This run uses the ASAP7 PDK with modified .lib files. The gates' delay, capacitance and power values were changed, so the results differ from those of the original ASAP7. The other PDK files (.lef, .gds, wire RC) are unchanged.

===== config.mk =====
export PLATFORM = asap7
export DESIGN_NAME = seq_det_arbiter
export DESIGN_NICKNAME = d
export VERILOG_FILES = /design/src/rtl/seq_det_arbiter.sv
export SDC_FILE = /design/constraint.sdc
export NUM_CORES = 1
export LEC_CHECK = 0
export ABC_AREA = 1
export BC_NLDM_LIB_FILES = /design/modified/asap7sc7p5t_AO_RVT_FF_nldm_211120.lib /design/modified/asap7sc7p5t_INVBUF_RVT_FF_nldm_220122.lib /design/modified/asap7sc7p5t_OA_RVT_FF_nldm_211120.lib /design/modified/asap7sc7p5t_SIMPLE_RVT_FF_nldm_211120.lib /design/modified/asap7sc7p5t_SEQ_RVT_FF_nldm_220123.lib
export BUFFER_PORTS_ARGS = -buffer_cell BUFx2_ASAP7_75t_R
export CORE_AREA = 2 2 7 9.2
export CORNER = BC
export DETAILED_ROUTE_END_ITERATION = 6
export DIE_AREA = 0 0 9 11.2
export PLACE_DENSITY = 0.78
export SLEW_MARGIN = 20
export SYNTH_ARGS = -nofsm -noshare
export SYNTH_HDL_FRONTEND = slang
export SYNTH_SLANG_ARGS = --single-unit

===== constraint.sdc =====
# times in ps, capacitances in fF
create_clock -name clk -period 490 [get_ports clk]
set_input_delay 73.5 -clock clk [delete_from_list [all_inputs] [get_ports clk]]
set_output_delay 73.5 -clock clk [all_outputs]
set_load 3 [all_outputs]

===== src/rtl/seq_det_arbiter.sv =====
// Round-robin arbiter that streams BURST_LEN serial bits from one requester into a shared
// consecutive-ones detector and latches the burst result. Define ARB_HIT_COUNT_EN to add hit_cnt.
module seq_det_arbiter #(
  parameter int BURST_LEN = 8
) (
  input  logic       clk,
  input  logic       reset,
  input  logic [3:0] req,
  input  logic [3:0] w,
  input  logic       det_z,
  output logic [3:0] gnt,
  output logic       det_w,
  output logic       det_reset,
  output logic       busy,
  output logic       done,
  output logic       res_hit,
  output logic [1:0] res_owner
`ifdef ARB_HIT_COUNT_EN
  ,
  output logic [3:0] hit_cnt
`endif
);

  // state  | meaning
  // IDLE   | no requests, detector held clear
  // ARB    | pick next owner round-robin after ptr, detector held clear
  // STREAM | owner's w routed to detector for BURST_LEN cycles
  // FLUSH  | absorb detector latency of the final bit, publish result
  typedef enum logic [1:0] {
    IDLE   = 2'b00,
    ARB    = 2'b01,
    STREAM = 2'b10,
    FLUSH  = 2'b11
  } state_e;

  localparam logic [3:0] LAST = 4'(BURST_LEN - 1);

  state_e     state_q, state_d;
  logic [1:0] ptr_q, ptr_d;
  logic [1:0] owner_q, owner_d;
  logic [3:0] cnt_q, cnt_d;
  logic       hit_q, hit_d;
  logic       res_hit_q, res_hit_d;
  logic [1:0] res_owner_q, res_owner_d;
  logic       done_q, done_d;
  logic       hit_now;
  logic [1:0] cand [4];
  logic [1:0] arb_idx;

`ifdef ARB_HIT_COUNT_EN
  logic [3:0] hc_q, hc_d;
  logic [3:0] hit_cnt_q, hit_cnt_d;
  logic [3:0] hc_now;
`endif

  assign cand[0] = ptr_q + 2'd1;
  assign cand[1] = ptr_q + 2'd2;
  assign cand[2] = ptr_q + 2'd3;
  assign cand[3] = ptr_q;

  // Scan from lowest priority up so the nearest requester after ptr wins.
  always_comb begin
    arb_idx = ptr_q;
    for (int k = 3; k >= 0; k--) begin
      if (req[cand[k]]) arb_idx = cand[k];
    end
  end

  assign hit_now = hit_q | det_z;

`ifdef ARB_HIT_COUNT_EN
  assign hc_now = (det_z && hc_q != 4'hf) ? hc_q + 4'd1 : hc_q;
`endif

  always_comb begin
    state_d     = state_q;
    ptr_d       = ptr_q;
    owner_d     = owner_q;
    cnt_d       = cnt_q;
    hit_d       = hit_q;
    res_hit_d   = res_hit_q;
    res_owner_d = res_owner_q;
    done_d      = 1'b0;
`ifdef ARB_HIT_COUNT_EN
    hc_d        = hc_q;
    hit_cnt_d   = hit_cnt_q;
`endif
    case (state_q)
      IDLE: begin
        if (|req) state_d = ARB;
      end
      ARB: begin
        if (|req) begin
          owner_d = arb_idx;
          ptr_d   = arb_idx;
          cnt_d   = 4'd0;
          hit_d   = 1'b0;
`ifdef ARB_HIT_COUNT_EN
          hc_d    = 4'd0;
`endif
          state_d = STREAM;
        end else begin
          state_d = IDLE;
        end
      end
      STREAM: begin
        hit_d = hit_now;
        cnt_d = cnt_q + 4'd1;
`ifdef ARB_HIT_COUNT_EN
        hc_d  = hc_now;
`endif
        if (!req[owner_q])     state_d = IDLE;
        else if (cnt_q == LAST) state_d = FLUSH;
      end
      FLUSH: begin
        hit_d       = hit_now;
        res_hit_d   = hit_now;
        res_owner_d = owner_q;
        done_d      = 1'b1;
`ifdef ARB_HIT_COUNT_EN
        hc_d        = hc_now;
        hit_cnt_d   = hc_now;
`endif
        state_d     = (|req) ? ARB : IDLE;
      end
      default: state_d = IDLE;
    endcase
  end

  always_ff @(posedge clk) begin
    if (reset) begin
      state_q     <= IDLE;
      ptr_q       <= 2'd3;
      owner_q     <= 2'd0;
      cnt_q       <= 4'd0;
      hit_q       <= 1'b0;
      res_hit_q   <= 1'b0;
      res_owner_q <= 2'd0;
      done_q      <= 1'b0;
`ifdef ARB_HIT_COUNT_EN
      hc_q        <= 4'd0;
      hit_cnt_q   <= 4'd0;
`endif
    end else begin
      state_q     <= state_d;
      ptr_q       <= ptr_d;
      owner_q     <= owner_d;
      cnt_q       <= cnt_d;
      hit_q       <= hit_d;
      res_hit_q   <= res_hit_d;
      res_owner_q <= res_owner_d;
      done_q      <= done_d;
`ifdef ARB_HIT_COUNT_EN
      hc_q        <= hc_d;
      hit_cnt_q   <= hit_cnt_d;
`endif
    end
  end

  assign gnt       = (state_q == STREAM) ? (4'b0001 << owner_q) : 4'b0000;
  assign det_w     = (state_q == STREAM) ? w[owner_q] : 1'b0;
  assign det_reset = (state_q == IDLE) || (state_q == ARB);
  assign busy      = (state_q != IDLE);
  assign done      = done_q;
  assign res_hit   = res_hit_q;
  assign res_owner = res_owner_q;
`ifdef ARB_HIT_COUNT_EN
  assign hit_cnt   = hit_cnt_q;
`endif

endmodule


===== asap7_excerpts/config.mk =====
# Excerpt of asap7/config.mk
# A value set with ?= is a default, which the design's own settings replace.
export DONT_USE_CELLS          = *x1p*_ASAP7* *xp*_ASAP7*
export DONT_USE_CELLS          += SDF* ICG*
export MIN_ROUTING_LAYER       ?= M2
export MIN_CLK_ROUTING_LAYER   ?= M4
export MAX_ROUTING_LAYER       ?= M7

===== asap7_excerpts/tech.lef =====
# Excerpt of asap7/lef/asap7_tech_1x_201209.lef
LAYER M1
  TYPE ROUTING ;
  DIRECTION VERTICAL ;
  PITCH 0.036 ;
  WIDTH 0.018 ;
END M1
LAYER M2
  TYPE ROUTING ;
  DIRECTION HORIZONTAL ;
  WIDTH 0.018 ;
  PITCH 0.045 0.036 ;
END M2
LAYER M3
  TYPE ROUTING ;
  DIRECTION VERTICAL ;
  PITCH 0.036 ;
  WIDTH 0.018 ;
END M3
LAYER M4
  TYPE ROUTING ;
  DIRECTION HORIZONTAL ;
  PITCH 0.048 ;
  WIDTH 0.024 ;
END M4
LAYER M5
  TYPE ROUTING ;
  DIRECTION VERTICAL ;
  PITCH 0.048 ;
  WIDTH 0.024 ;
END M5
LAYER M6
  TYPE ROUTING ;
  DIRECTION HORIZONTAL ;
  PITCH 0.064 ;
  WIDTH 0.032 ;
END M6
LAYER M7
  TYPE ROUTING ;
  DIRECTION VERTICAL ;
  PITCH 0.064 ;
  WIDTH 0.032 ;
  TYPE ROUTING ;
  DIRECTION VERTICAL ;
END M7
# Excerpt of asap7/lef/asap7sc7p5t_28_R_1x_220121a.lef
SITE asap7sc7p5t
  CLASS CORE ;
  SIZE 0.054 BY 0.270 ;
END asap7sc7p5t

===== asap7_excerpts/setRC.tcl =====
# Excerpt of asap7/setRC.tcl
# Resistance in kohm and capacitance in fF, per um of wire. Final timing uses extracted values instead.
set_layer_rc -layer M2 -resistance 4.62311E-02 -capacitance 1.84542E-01
set_layer_rc -layer M3 -resistance 3.63251E-02 -capacitance 1.53955E-01
set_layer_rc -layer M4 -resistance 2.03083E-02 -capacitance 1.89434E-01
set_layer_rc -layer M5 -resistance 1.93005E-02 -capacitance 1.71593E-01
set_layer_rc -layer M6 -resistance 1.18619E-02 -capacitance 1.76146E-01
set_layer_rc -layer M7 -resistance 1.25311E-02 -capacitance 1.47030E-01
set_wire_rc -signal -resistance 3.23151E-02 -capacitance 1.73323E-01
set_wire_rc -clock -resistance 5.13971E-02 -capacitance 1.44549E-01

===== asap7_excerpts/modified/cells.lib =====
/* modified .lib (not the original values) */
/* Excerpt of the modified library that the flow read. Cells: for some kinds of gate, the type with
   the most total area after synthesis. Some cells of the worst setup path after layout are
   included. Delay tables are given for some arcs of that path, cut to the rows and columns near its
   slews and loads. The other tables are samples, cut to their first index points. Units and nominal
   conditions, the same in each file, are given once. Everything else is left out. */
/* /design/modified/asap7sc7p5t_AO_RVT_FF_nldm_211120.lib (modified) */
library (asap7sc7p5t_AO_RVT_FF_nldm_211120) {
  delay_model : table_lookup;
  capacitive_load_unit (1,ff);
  leakage_power_unit : "1pW";
  time_unit : "1ps";
  voltage_unit : "1V";
  input_threshold_pct_fall : 50;
  input_threshold_pct_rise : 50;
  nom_voltage : 0.77;
  output_threshold_pct_fall : 50;
  output_threshold_pct_rise : 50;
  slew_lower_threshold_pct_fall : 10;
  slew_lower_threshold_pct_rise : 10;
  slew_upper_threshold_pct_fall : 90;
  slew_upper_threshold_pct_rise : 90;
  lu_table_template (delay_template_7x7_x1) {
    variable_1 : input_net_transition;
    variable_2 : total_output_net_capacitance;
  }
  cell (AO21x1_ASAP7_75t_R) {
    area : 0.08748;
    leakage_power () {
      value : 152.548;
    }
    pin (Y) {
      direction : output;
      function : "(A1 * A2) + (B)";
      max_capacitance : 46.08;
    }
    pin (A1) {
      direction : input;
      capacitance : 0.694409;
      rise_capacitance : 0.694409;
      fall_capacitance : 0.684989;
    }
    pin (A2) {
      direction : input;
      capacitance : 0.710274;
      rise_capacitance : 0.710274;
      fall_capacitance : 0.710081;
    }
    pin (B) {
      direction : input;
      capacitance : 0.710599;
      rise_capacitance : 0.702036;
      fall_capacitance : 0.710599;
    }
  }
  cell (AOI21x1_ASAP7_75t_R) {
    area : 0.11664;
    pin (Y) {
      direction : output;
      function : "(!A1 * !B) + (!A2 * !B)";
      max_capacitance : 23.04;
      timing () {
        related_pin : "A1";
        timing_sense : negative_unate;
        timing_type : combinational;
        cell_fall (delay_template_7x7_x1) {
          index_1 ("20, 40, 80");
          index_2 ("0.36, 0.72, 1.44");
          values ( \
            "14.6056, 16.6, 20.2016", \
            "18.1346, 20.7553, 25.4921", \
            "22.6791, 25.9735, 32.0995" \
          );
        }
      }
    }
    pin (A1) {
      direction : input;
      capacitance : 1.38856;
      rise_capacitance : 1.37007;
      fall_capacitance : 1.38856;
    }
    pin (A2) {
      direction : input;
      capacitance : 1.22054;
      rise_capacitance : 1.2195;
      fall_capacitance : 1.22054;
    }
    pin (B) {
      direction : input;
      capacitance : 1.39061;
      rise_capacitance : 1.39061;
      fall_capacitance : 1.38783;
    }
  }
}
/* /design/modified/asap7sc7p5t_INVBUF_RVT_FF_nldm_220122.lib (modified) */
library (asap7sc7p5t_INVBUF_RVT_FF_nldm_211120) {
  lu_table_template (delay_template_7x7_x1) {
    variable_1 : input_net_transition;
    variable_2 : total_output_net_capacitance;
  }
  cell (BUFx2_ASAP7_75t_R) {
    area : 0.0729;
    pin (Y) {
      direction : output;
      function : "A";
      max_capacitance : 92.16;
      timing () {
        related_pin : "A";
        timing_sense : positive_unate;
        timing_type : combinational;
        cell_fall (delay_template_7x7_x1) {
          index_1 ("20, 40");
          index_2 ("2.88, 5.76");
          values ( \
            "22.0098, 26.1018", \
            "27.2844, 31.5159" \
          );
        }
      }
    }
    pin (A) {
      direction : input;
      capacitance : 0.577042;
      rise_capacitance : 0.577042;
      fall_capacitance : 0.576706;
    }
  }
  cell (BUFx6f_ASAP7_75t_R) {
    area : 0.1458;
    leakage_power () {
      value : 336.6;
    }
    pin (Y) {
      direction : output;
      function : "A";
      max_capacitance : 184.32;
    }
    pin (A) {
      direction : input;
      capacitance : 1.33316;
      rise_capacitance : 1.33316;
      fall_capacitance : 1.32962;
    }
  }
  cell (INVx1_ASAP7_75t_R) {
    area : 0.04374;
    leakage_power () {
      value : 42.0749;
    }
    pin (Y) {
      direction : output;
      function : "!A";
      max_capacitance : 46.08;
    }
    pin (A) {
      direction : input;
      capacitance : 0.827296;
      rise_capacitance : 0.82725;
      fall_capacitance : 0.827296;
    }
  }
  cell (INVx3_ASAP7_75t_R) {
    area : 0.0729;
    pin (Y) {
      direction : output;
      function : "!A";
      max_capacitance : 92.16;
      timing () {
        related_pin : "A";
        timing_sense : negative_unate;
        timing_type : combinational;
        cell_rise (delay_template_7x7_x1) {
          index_1 ("40, 80");
          index_2 ("2.88, 5.76, 11.52");
          values ( \
            "21.0173, 28.9565, 40.9759", \
            "28.2208, 38.9504, 54.6734" \
          );
        }
      }
    }
    pin (A) {
      direction : input;
      capacitance : 2.37093;
      rise_capacitance : 2.36999;
      fall_capacitance : 2.37093;
    }
  }
}
/* /design/modified/asap7sc7p5t_OA_RVT_FF_nldm_211120.lib (modified) */
library (asap7sc7p5t_OA_RVT_FF_nldm_211120) {
  lu_table_template (delay_template_7x7_x1) {
    variable_1 : input_net_transition;
    variable_2 : total_output_net_capacitance;
  }
  power_lut_template (power_template_7x7_x1) {
    variable_1 : input_transition_time;
    variable_2 : total_output_net_capacitance;
  }
  cell (OAI21x1_ASAP7_75t_R) {
    area : 0.11664;
    leakage_power () {
      value : 122.71;
    }
    pin (Y) {
      direction : output;
      function : "(!A1 * !A2) + (!B)";
      max_capacitance : 46.08;
      timing () {
        related_pin : "A1";
        timing_sense : negative_unate;
        timing_type : combinational;
        cell_rise (delay_template_7x7_x1) {
          index_1 ("5, 10");
          index_2 ("0.72, 1.44, 2.88");
          values ( \
            "11.2074, 14.0239, 19.4731", \
            "13.4204, 16.1926, 21.6585" \
          );
        }
      }
      internal_power () {
        related_pin : "B";
        when : "(!A1 * A2)";
        rise_power (power_template_7x7_x1) {
          index_1 ("5, 10");
          index_2 ("0.72, 1.44");
          values ( \
            "0.58283, 0.5941", \
            "0.569329, 0.576129" \
          );
        }
      }
    }
    pin (A1) {
      direction : input;
      capacitance : 1.06572;
      rise_capacitance : 1.06572;
      fall_capacitance : 1.05343;
    }
    pin (A2) {
      direction : input;
      capacitance : 0.927871;
      rise_capacitance : 0.926745;
      fall_capacitance : 0.927871;
    }
    pin (B) {
      direction : input;
      capacitance : 1.18585;
      rise_capacitance : 1.18531;
      fall_capacitance : 1.18585;
    }
  }
}
/* /design/modified/asap7sc7p5t_SIMPLE_RVT_FF_nldm_211120.lib (modified) */
library (asap7sc7p5t_SIMPLE_RVT_FF_nldm_250407) {
  lu_table_template (delay_template_7x7) {
    variable_1 : input_net_transition;
    variable_2 : total_output_net_capacitance;
  }
  power_lut_template (power_template_7x7) {
    variable_1 : input_transition_time;
    variable_2 : total_output_net_capacitance;
  }
  cell (AND2x2_ASAP7_75t_R) {
    area : 0.08748;
    cell_leakage_power : 89.5617;
    leakage_power () {
      value : 89.5617;
    }
    pin (Y) {
      direction : output;
      function : "(A * B)";
      max_capacitance : 92.16;
      timing () {
        related_pin : "A";
        timing_sense : positive_unate;
        timing_type : combinational;
        cell_rise (delay_template_7x7) {
          index_1 ("5, 10, 20");
          index_2 ("1.44, 2.88");
          values ( \
            "17.5918, 20.604", \
            "18.766, 21.7753", \
            "20.8615, 23.8868" \
          );
        }
      }
      internal_power () {
        related_pin : "B";
        rise_power (power_template_7x7) {
          index_1 ("5, 10");
          index_2 ("1.44, 2.88, 5.76");
          values ( \
            "0.99903, 1.03239, 1.0645", \
            "0.983924, 1.01308, 1.04844" \
          );
        }
      }
    }
    pin (A) {
      direction : input;
      capacitance : 0.723875;
      rise_capacitance : 0.723875;
      fall_capacitance : 0.709422;
    }
    pin (B) {
      direction : input;
      capacitance : 0.738574;
      rise_capacitance : 0.737458;
      fall_capacitance : 0.738574;
    }
  }
  cell (NAND2x1_ASAP7_75t_R) {
    area : 0.08748;
    cell_leakage_power : 122.678;
    leakage_power () {
      value : 122.678;
    }
    pin (Y) {
      direction : output;
      function : "(!A) + (!B)";
      max_capacitance : 46.08;
      timing () {
        related_pin : "A";
        timing_sense : negative_unate;
        timing_type : combinational;
        cell_rise (delay_template_7x7) {
          index_1 ("5, 10, 20");
          index_2 ("0.72, 1.44");
          values ( \
            "12.9507, 16.2945", \
            "15.6879, 19.0517", \
            "20.5315, 24.5338" \
          );
        }
      }
    }
    pin (A) {
      direction : input;
      capacitance : 1.12214;
      rise_capacitance : 1.12214;
      fall_capacitance : 1.08712;
    }
    pin (B) {
      direction : input;
      capacitance : 1.12377;
      rise_capacitance : 1.1221;
      fall_capacitance : 1.12377;
    }
  }
  cell (NOR2x1_ASAP7_75t_R) {
    area : 0.08748;
    cell_leakage_power : 60.5522;
    leakage_power () {
      value : 60.5522;
    }
    pin (Y) {
      direction : output;
      function : "(!A * !B)";
      max_capacitance : 46.08;
      timing () {
        related_pin : "B";
        timing_sense : negative_unate;
        timing_type : combinational;
        cell_fall (delay_template_7x7) {
          index_1 ("20, 40, 80");
          index_2 ("1.44, 2.88, 5.76");
          values ( \
            "16.9112, 23.1032, 33.3167", \
            "21.485, 29.611, 42.2601", \
            "27.5885, 38.2707, 55.0286" \
          );
        }
      }
    }
    pin (A) {
      direction : input;
      capacitance : 1.13302;
      rise_capacitance : 1.09486;
      fall_capacitance : 1.13302;
    }
    pin (B) {
      direction : input;
      capacitance : 1.14836;
      rise_capacitance : 1.14836;
      fall_capacitance : 1.14632;
    }
  }
  cell (OR3x2_ASAP7_75t_R) {
    area : 0.10206;
    cell_leakage_power : 107.783;
    leakage_power () {
      value : 107.783;
    }
    pin (Y) {
      direction : output;
      function : "(A) + (B) + (C)";
      max_capacitance : 92.16;
      timing () {
        related_pin : "A";
        timing_sense : positive_unate;
        timing_type : combinational;
        cell_rise (delay_template_7x7) {
          index_1 ("5, 10");
          index_2 ("1.44, 2.88, 5.76");
          values ( \
            "15.7367, 18.7736, 24.2526", \
            "17.8254, 20.8591, 26.3507" \
          );
        }
      }
    }
    pin (A) {
      direction : input;
      capacitance : 0.706937;
      rise_capacitance : 0.706937;
      fall_capacitance : 0.705819;
    }
    pin (B) {
      direction : input;
      capacitance : 0.662185;
      rise_capacitance : 0.649395;
      fall_capacitance : 0.662185;
    }
    pin (C) {
      direction : input;
      capacitance : 0.694881;
      rise_capacitance : 0.680797;
      fall_capacitance : 0.694881;
    }
  }
  cell (XNOR2x2_ASAP7_75t_R) {
    area : 0.16038;
    cell_leakage_power : 166.714;
    leakage_power () {
      value : 166.714;
    }
    pin (Y) {
      direction : output;
      function : "(A * B) + (!A * !B)";
      max_capacitance : 92.16;
      timing () {
        related_pin : "A";
        timing_sense : non_unate;
        timing_type : combinational;
        cell_rise (delay_template_7x7) {
          index_1 ("5, 10, 20");
          index_2 ("1.44, 2.88, 5.76");
          values ( \
            "29.8588, 33.1239, 38.9858", \
            "31.5226, 34.7954, 40.6515", \
            "34.4346, 37.7032, 43.5744" \
          );
        }
      }
    }
    pin (A) {
      direction : input;
      capacitance : 1.03895;
      rise_capacitance : 1.0328;
      fall_capacitance : 1.03895;
    }
    pin (B) {
      direction : input;
      capacitance : 0.973766;
      rise_capacitance : 0.973766;
      fall_capacitance : 0.881488;
    }
  }
}
/* /design/modified/asap7sc7p5t_SEQ_RVT_FF_nldm_220123.lib (modified) */
library (asap7sc7p5t_SEQ_RVT_FF_nldm_220123) {
  lu_table_template (delay_template_7x7) {
    variable_1 : input_net_transition;
    variable_2 : total_output_net_capacitance;
  }
  power_lut_template (passive_power_template_7x1) {
    variable_1 : input_transition_time;
  }
  cell (DFFHQNx1_ASAP7_75t_R) {
    area : 0.2916;
    leakage_power () {
      value : 203.442;
    }
    pin (QN) {
      direction : output;
      function : "IQN";
      max_capacitance : 46.08;
      timing () {
        related_pin : "CLK";
        timing_sense : non_unate;
        timing_type : rising_edge;
        cell_fall (delay_template_7x7) {
          index_1 ("10, 20, 40");
          index_2 ("2.88, 5.76, 11.52");
          values ( \
            "84.8971, 102.349, 131.432", \
            "90.2357, 107.694, 136.836", \
            "97.9579, 115.415, 144.538" \
          );
        }
      }
    }
    pin (CLK) {
      direction : input;
      capacitance : 0.584651;
      rise_capacitance : 0.579543;
      fall_capacitance : 0.584651;
      internal_power () {
        when : "(!D * !QN)";
        fall_power (passive_power_template_7x1) {
          index_1 ("5, 10, 20");
          values ( \
            "0.890524, 0.883336, 0.876938" \
          );
        }
      }
    }
    pin (D) {
      direction : input;
      capacitance : 0.695912;
      rise_capacitance : 0.695912;
      fall_capacitance : 0.693567;
    }
    ff (IQN,IQNN) {
      clocked_on : "CLK";
      next_state : "!D";
    }
  }
}

Results with the modified .lib:
# The excerpt's cells in the synthesized netlist
[synth_cell_usage] lib_cell="DFFHQNx1" n=15 total_area_um2=4.374
[synth_cell_usage] lib_cell="OAI21x1" n=14 total_area_um2=1.633
[synth_cell_usage] lib_cell="AND2x2" n=16 total_area_um2=1.400
[synth_cell_usage] lib_cell="NOR2x1" n=14 total_area_um2=1.225
[synth_cell_usage] lib_cell="INVx1" n=22 total_area_um2=0.962
[synth_cell_usage] lib_cell="NAND2x1" n=8 total_area_um2=0.700
[synth_cell_usage] lib_cell="AO21x1" n=7 total_area_um2=0.612
[synth_cell_usage] lib_cell="AOI21x1" n=4 total_area_um2=0.467
[synth_cell_usage] lib_cell="BUFx6f" n=2 total_area_um2=0.292
[synth_cell_usage] lib_cell="XNOR2x2" n=1 total_area_um2=0.160
[synth_cell_usage] lib_cell="INVx3" n=2 total_area_um2=0.146
[synth_cell_usage] lib_cell="OR3x2" n=1 total_area_um2=0.102
[synth_cell_usage] lib_cell="BUFx2" n=1 total_area_um2=0.073
[synth_cell_usage] lib_cell="types not in the excerpt (10)" n=27 total_area_um2=2.931
[synth_cell_usage] lib_cell="all cells" n=134 total_area_um2=15.076

# Cell delays on the worst setup path of the routed design
# With extracted wires. A load is pins plus wire; the timer also models wire resistance, so a delay can differ from the table's value at that load.
[layout_launch] path_type="register to output" launch_clock_arrival_ps=36.0
[layout_path_arcs] lib_cell="DFFHQNx1" pins="CLK to QN" edge_in_out="rise to fall" wire_delay_in_ps=0.0 input_transition_ps=25.6 fanout=4 load_cap_fF=5.86 cell_delay_ps=110.0 out_arrival_ps=146.0
[layout_path_arcs] lib_cell="INVx3" pins="A to Y" edge_in_out="fall to rise" wire_delay_in_ps=0.6 input_transition_ps=78.2 fanout=3 load_cap_fF=3.34 cell_delay_ps=29.5 out_arrival_ps=176.1
[layout_path_arcs] lib_cell="NOR2x1" pins="B to Y" edge_in_out="rise to fall" wire_delay_in_ps=0.2 input_transition_ps=36.7 fanout=3 load_cap_fF=4.00 cell_delay_ps=33.1 out_arrival_ps=209.4
[layout_path_arcs] lib_cell="AOI22x1" pins="A1 to Y" edge_in_out="fall to rise" wire_delay_in_ps=0.3 input_transition_ps=57.0 fanout=1 load_cap_fF=1.55 cell_delay_ps=40.0 out_arrival_ps=249.7
[layout_path_arcs] lib_cell="AOI21x1" pins="A1 to Y" edge_in_out="rise to fall" wire_delay_in_ps=0.2 input_transition_ps=46.3 fanout=1 load_cap_fF=0.64 cell_delay_ps=20.9 out_arrival_ps=270.8
[layout_path_arcs] lib_cell="BUFx2" pins="A to Y" edge_in_out="fall to fall" wire_delay_in_ps=0.0 input_transition_ps=25.3 fanout=1 load_cap_fF=3.48 cell_delay_ps=24.0 out_arrival_ps=294.9
[layout_path_end] arrival_ps=295.4 required_ps=416.5 setup_slack_ps=121.1

Results with the modified .lib:
==> impl.org <==
** Status
- The run finished with clean final reports.

** Timing
- Setup violations, final :: 0
- The number of hold violations in the final report came to 0.
- For the final routed database, the setup TNS stands at 0 ps.
- Clock period minus worst slack :: around 370 ps
- In this run the tightest slew margin relative to its limit is 0.471.
- Dividing the final minimum period by the clock period gives 0.753.
- Final setup skew :: between 3 and 4 ps
- The final max-slew violation count is 0.
- Unrepaired setup endpoints after global routing :: no
- Max Clock Freq :: approximately 2700 MHz
- At the pin with the least slew margin, the transition time is 169 ps.

** Placement
- At the end of routability-driven placement, the weighted congestion stood at a little under 0.5.
- Number of port buffers :: 21
- Half-perimeter wire length after detailed placement :: 263 µm

** Finish
- In the final layout, the share of cells above drive strength 1 is 0.397.
- Synth-to-Final Area Change :: 19.8%
- At the end of the flow the core is filled with cells to 0.524.
- In the final design database the tool counted 168 nets.
- Fill cell total of the finished layout :: around 200
- Leading cell types in the layout, fill and taps excluded :: 24 x BUFx2_ASAP7_75t_R, 22 x INVx1_ASAP7_75t_R, 16 x AND2x2_ASAP7_75t_R
- Antenna Cells :: 0
- The library cell used most frequently in the layout, excluding fill and tap cells, is BUFx2_ASAP7_75t_R.

** Clock tree
- Total clock sinks :: 15
- CTS built an H-tree with a depth of 1.
- Clock latency on the worst-skew pair :: 37 ps
- Clock tree root buffer cell :: BUFx2_ASAP7_75t_R
- Clock slew at the register clock pins of the worst setup and hold paths :: about 26 ps
- TritonCTS built the clock tree.
- Number of CTS-inserted buffers :: 3
- No sink is reached through more buffers than the 2 on the longest clock path.
- CTS resizes :: 0
- Buffers inserted to repair hold after CTS numbered 0.
- Setup fix buffers added after clock tree synthesis :: 0

** Routing
- In the routed design, unresolved DRC markers number 0.
- The detail route stage leaves a number of antenna-violating nets equal to 0.
- The routed layout has between 1k and 1.5k vias.
- Final WL :: 299 µm
- The detailed router finished its first iteration with 45 violations.
- After detailed routing, the number of vias per cell comes to 5.31.
- After detailed routing, the average wire length per cell comes to around 1.4 µm.
- TritonRoute pass-1 iters :: 2

** Power
- Of the total power, registers draw 0.341.
- Of the total power, the share spent switching nets is 0.358.
- Clock share of power :: 0.142
- Pint :: roughly 150 µW
- Logic gate share of total power :: 0.516
- For this design the total switching power over the nets is between 80 and 90 µW.
- For this design the ratio of total power to cell area is approximately 13000 nW/µm².
- Summed over all cells, the static leakage comes to ~0.015 µW.
- IR Drop Worst-Case VDD :: around 4100 µV

** Die
- Initial standard-cell utilization of the core :: 0.437
- Core Footprint :: between 30 and 40 µm²
- Top-Level Pins :: 22
- Die extent in x :: 9 µm
- The floorplan step set the die height to 11.2 µm.
- Floorplan die area :: between 100 and 150 µm²
- Site Rows :: 26

** Global routing
- The first global-routing pass estimated about 490 µm of wire.
- For this run, the total global-route usage over all layers was measured as 0.0374.
- For this run the aggregate overflow at the end of global routing stands at 0.
- Via count of the first global-routing pass :: between 1k and 1.5k
- Entering global routing, the biggest net connects 13 pins.

** Setup path
- The critical path in this run is classified as flop to primary output.
- Data on the critical path arrives at its endpoint at just under 300 ps.
- Data on the critical path is required at its endpoint by 417 ps.
- Type of element capturing the critical path :: primary output
- Crit start category :: flop
- Along the worst path, the maximum fanout reaches 4.

** Logic synthesis
- The share of the Yosys chip area taken by registers is 0.290.
- Syn_nets :: 145
- Yosys warning total :: 1
- The average instance in the mapped netlist occupies roughly 0.11 µm².
- Synthesis inferred 15 register bits.
- The synthesized netlist contains 23 unique library cells.
- Synthesized cell area :: around 15 µm²
- By area the synthesized netlist is led by DFFHQNx1_ASAP7_75t_R 29%, OAI21x1_ASAP7_75t_R 11%, AND2x2_ASAP7_75t_R 9.3%.
- Fraction of post-synthesis cell area in the top cell type by area :: 0.290
- The biggest area contributor in the post-synthesis netlist is DFFHQNx1_ASAP7_75t_R.
- Synthesized netlist cell count :: around 130

** Run
- The tool flagged a number of max-cap violations equal to 0.

** Min path
- Hold Path Class :: primary input to flop
stage by stage:
| step | std cells | worst slack [ps] | power, µW | hold WS, ps | cell area (µm²) |
|---|---|---|---|---|---|
| floorplan | 134 | 178 | 193 | 62.9 | 15.1 |
| global placement | 204 | 142 | 204 | 84.0 | 17.8 |
| detailed placement | 204 | 133 | 207 | 84.5 | 17.8 |
| CTS | 208 | 121 | 239 | 37.9 | 18.1 |
| global route | 208 | 112 | 245 | 37.3 | 18.1 |
| finish | 208 | 121 | 238 | 38.6 | 18.1 |
layout make-up:
class / instances / area [µm²] / share of cell area
tap: 52 / 1.52 / 0.0839
clock buffer: 3 / 0.219 / 0.0121
clock inverter: 1 / 0.0875 / 0.00484
sequential: 15 / 4.37 / 0.242
multi-input combinational: 89 / 9.03 / 0.500
inverter: 27 / 1.31 / 0.0726
timing repair buffer: 21 / 1.53 / 0.0847
power by group through the flow:
stage	sequential, µW	combinational [µW]	clock, µW
detailed placement	83.8	123	0
CTS	81.4	123	34.1
global route	81.9	127	35.6
finish	81.4	123	33.9
floorplan	79.3	114	0
global placement	83.4	121	0
kinds of logic (layout without fill, tap and decap cells):
family | Yosys count | in the layout | synth area share
buffers and inverters | 30 | 52 | 0.111
xor gates and xnor gates | 2 | 2 | 0.0213
DFF | 15 | 15 | 0.290
and+or+nand+nor | 45 | 45 | 0.267
AOI/OAI and AO/OA | 42 | 42 | 0.310
flip-flops by register name (all words and copies together), names as in the netlist:
register   flops
cnt_q          4
done           1
hit_q          1
owner_q        2
ptr_q          2
res_hit        1
res_owner      2
state_q        2
final timing paths:
check | start | to | slack [ps] | cells past startpoint
worst max-delay path | owner_q[0] | det_w | 121 | 5
worst min-delay path | reset | owner_q[1] | 39 | 2
worst max register to register | ptr_q[0] | ptr_q[1] | 136 | 7
worst min register to register | cnt_q[2] | cnt_q[2] | 102 | 2
worst max-delay path, stage by stage (launching register included):
cell and delay [ps]:
DFFHQNx1_ASAP7_75t_R 110, INVx3_ASAP7_75t_R 30, NOR2x1_ASAP7_75t_R 33, AOI22x1_ASAP7_75t_R 40, AOI21x1_ASAP7_75t_R 21, BUFx2_ASAP7_75t_R 24
cells in the mapped netlist (all sizes together):
cell     n
INV     27
AND2    16
DFFHQN  15
NOR2    15
OAI21   14
OA21    11
NAND2    8
AO21     7
AND3     4
AOI21    4
AOI22    4
BUF      3
AND4     1
OA211    1
OAI22    1
OR3      1
XNOR2    1
XOR2     1
metal layers:
metal	vias to the layer above	routed length (µm)	global-route usage
M7	-	0	0
M6	0	0	0
M5	0	17	0.0126
M4	23	10	0.00909
M3	34	186	0.0963
M2	578	84	0.0580
M1	470	-	-
Power figures use the tool's default switching activity.
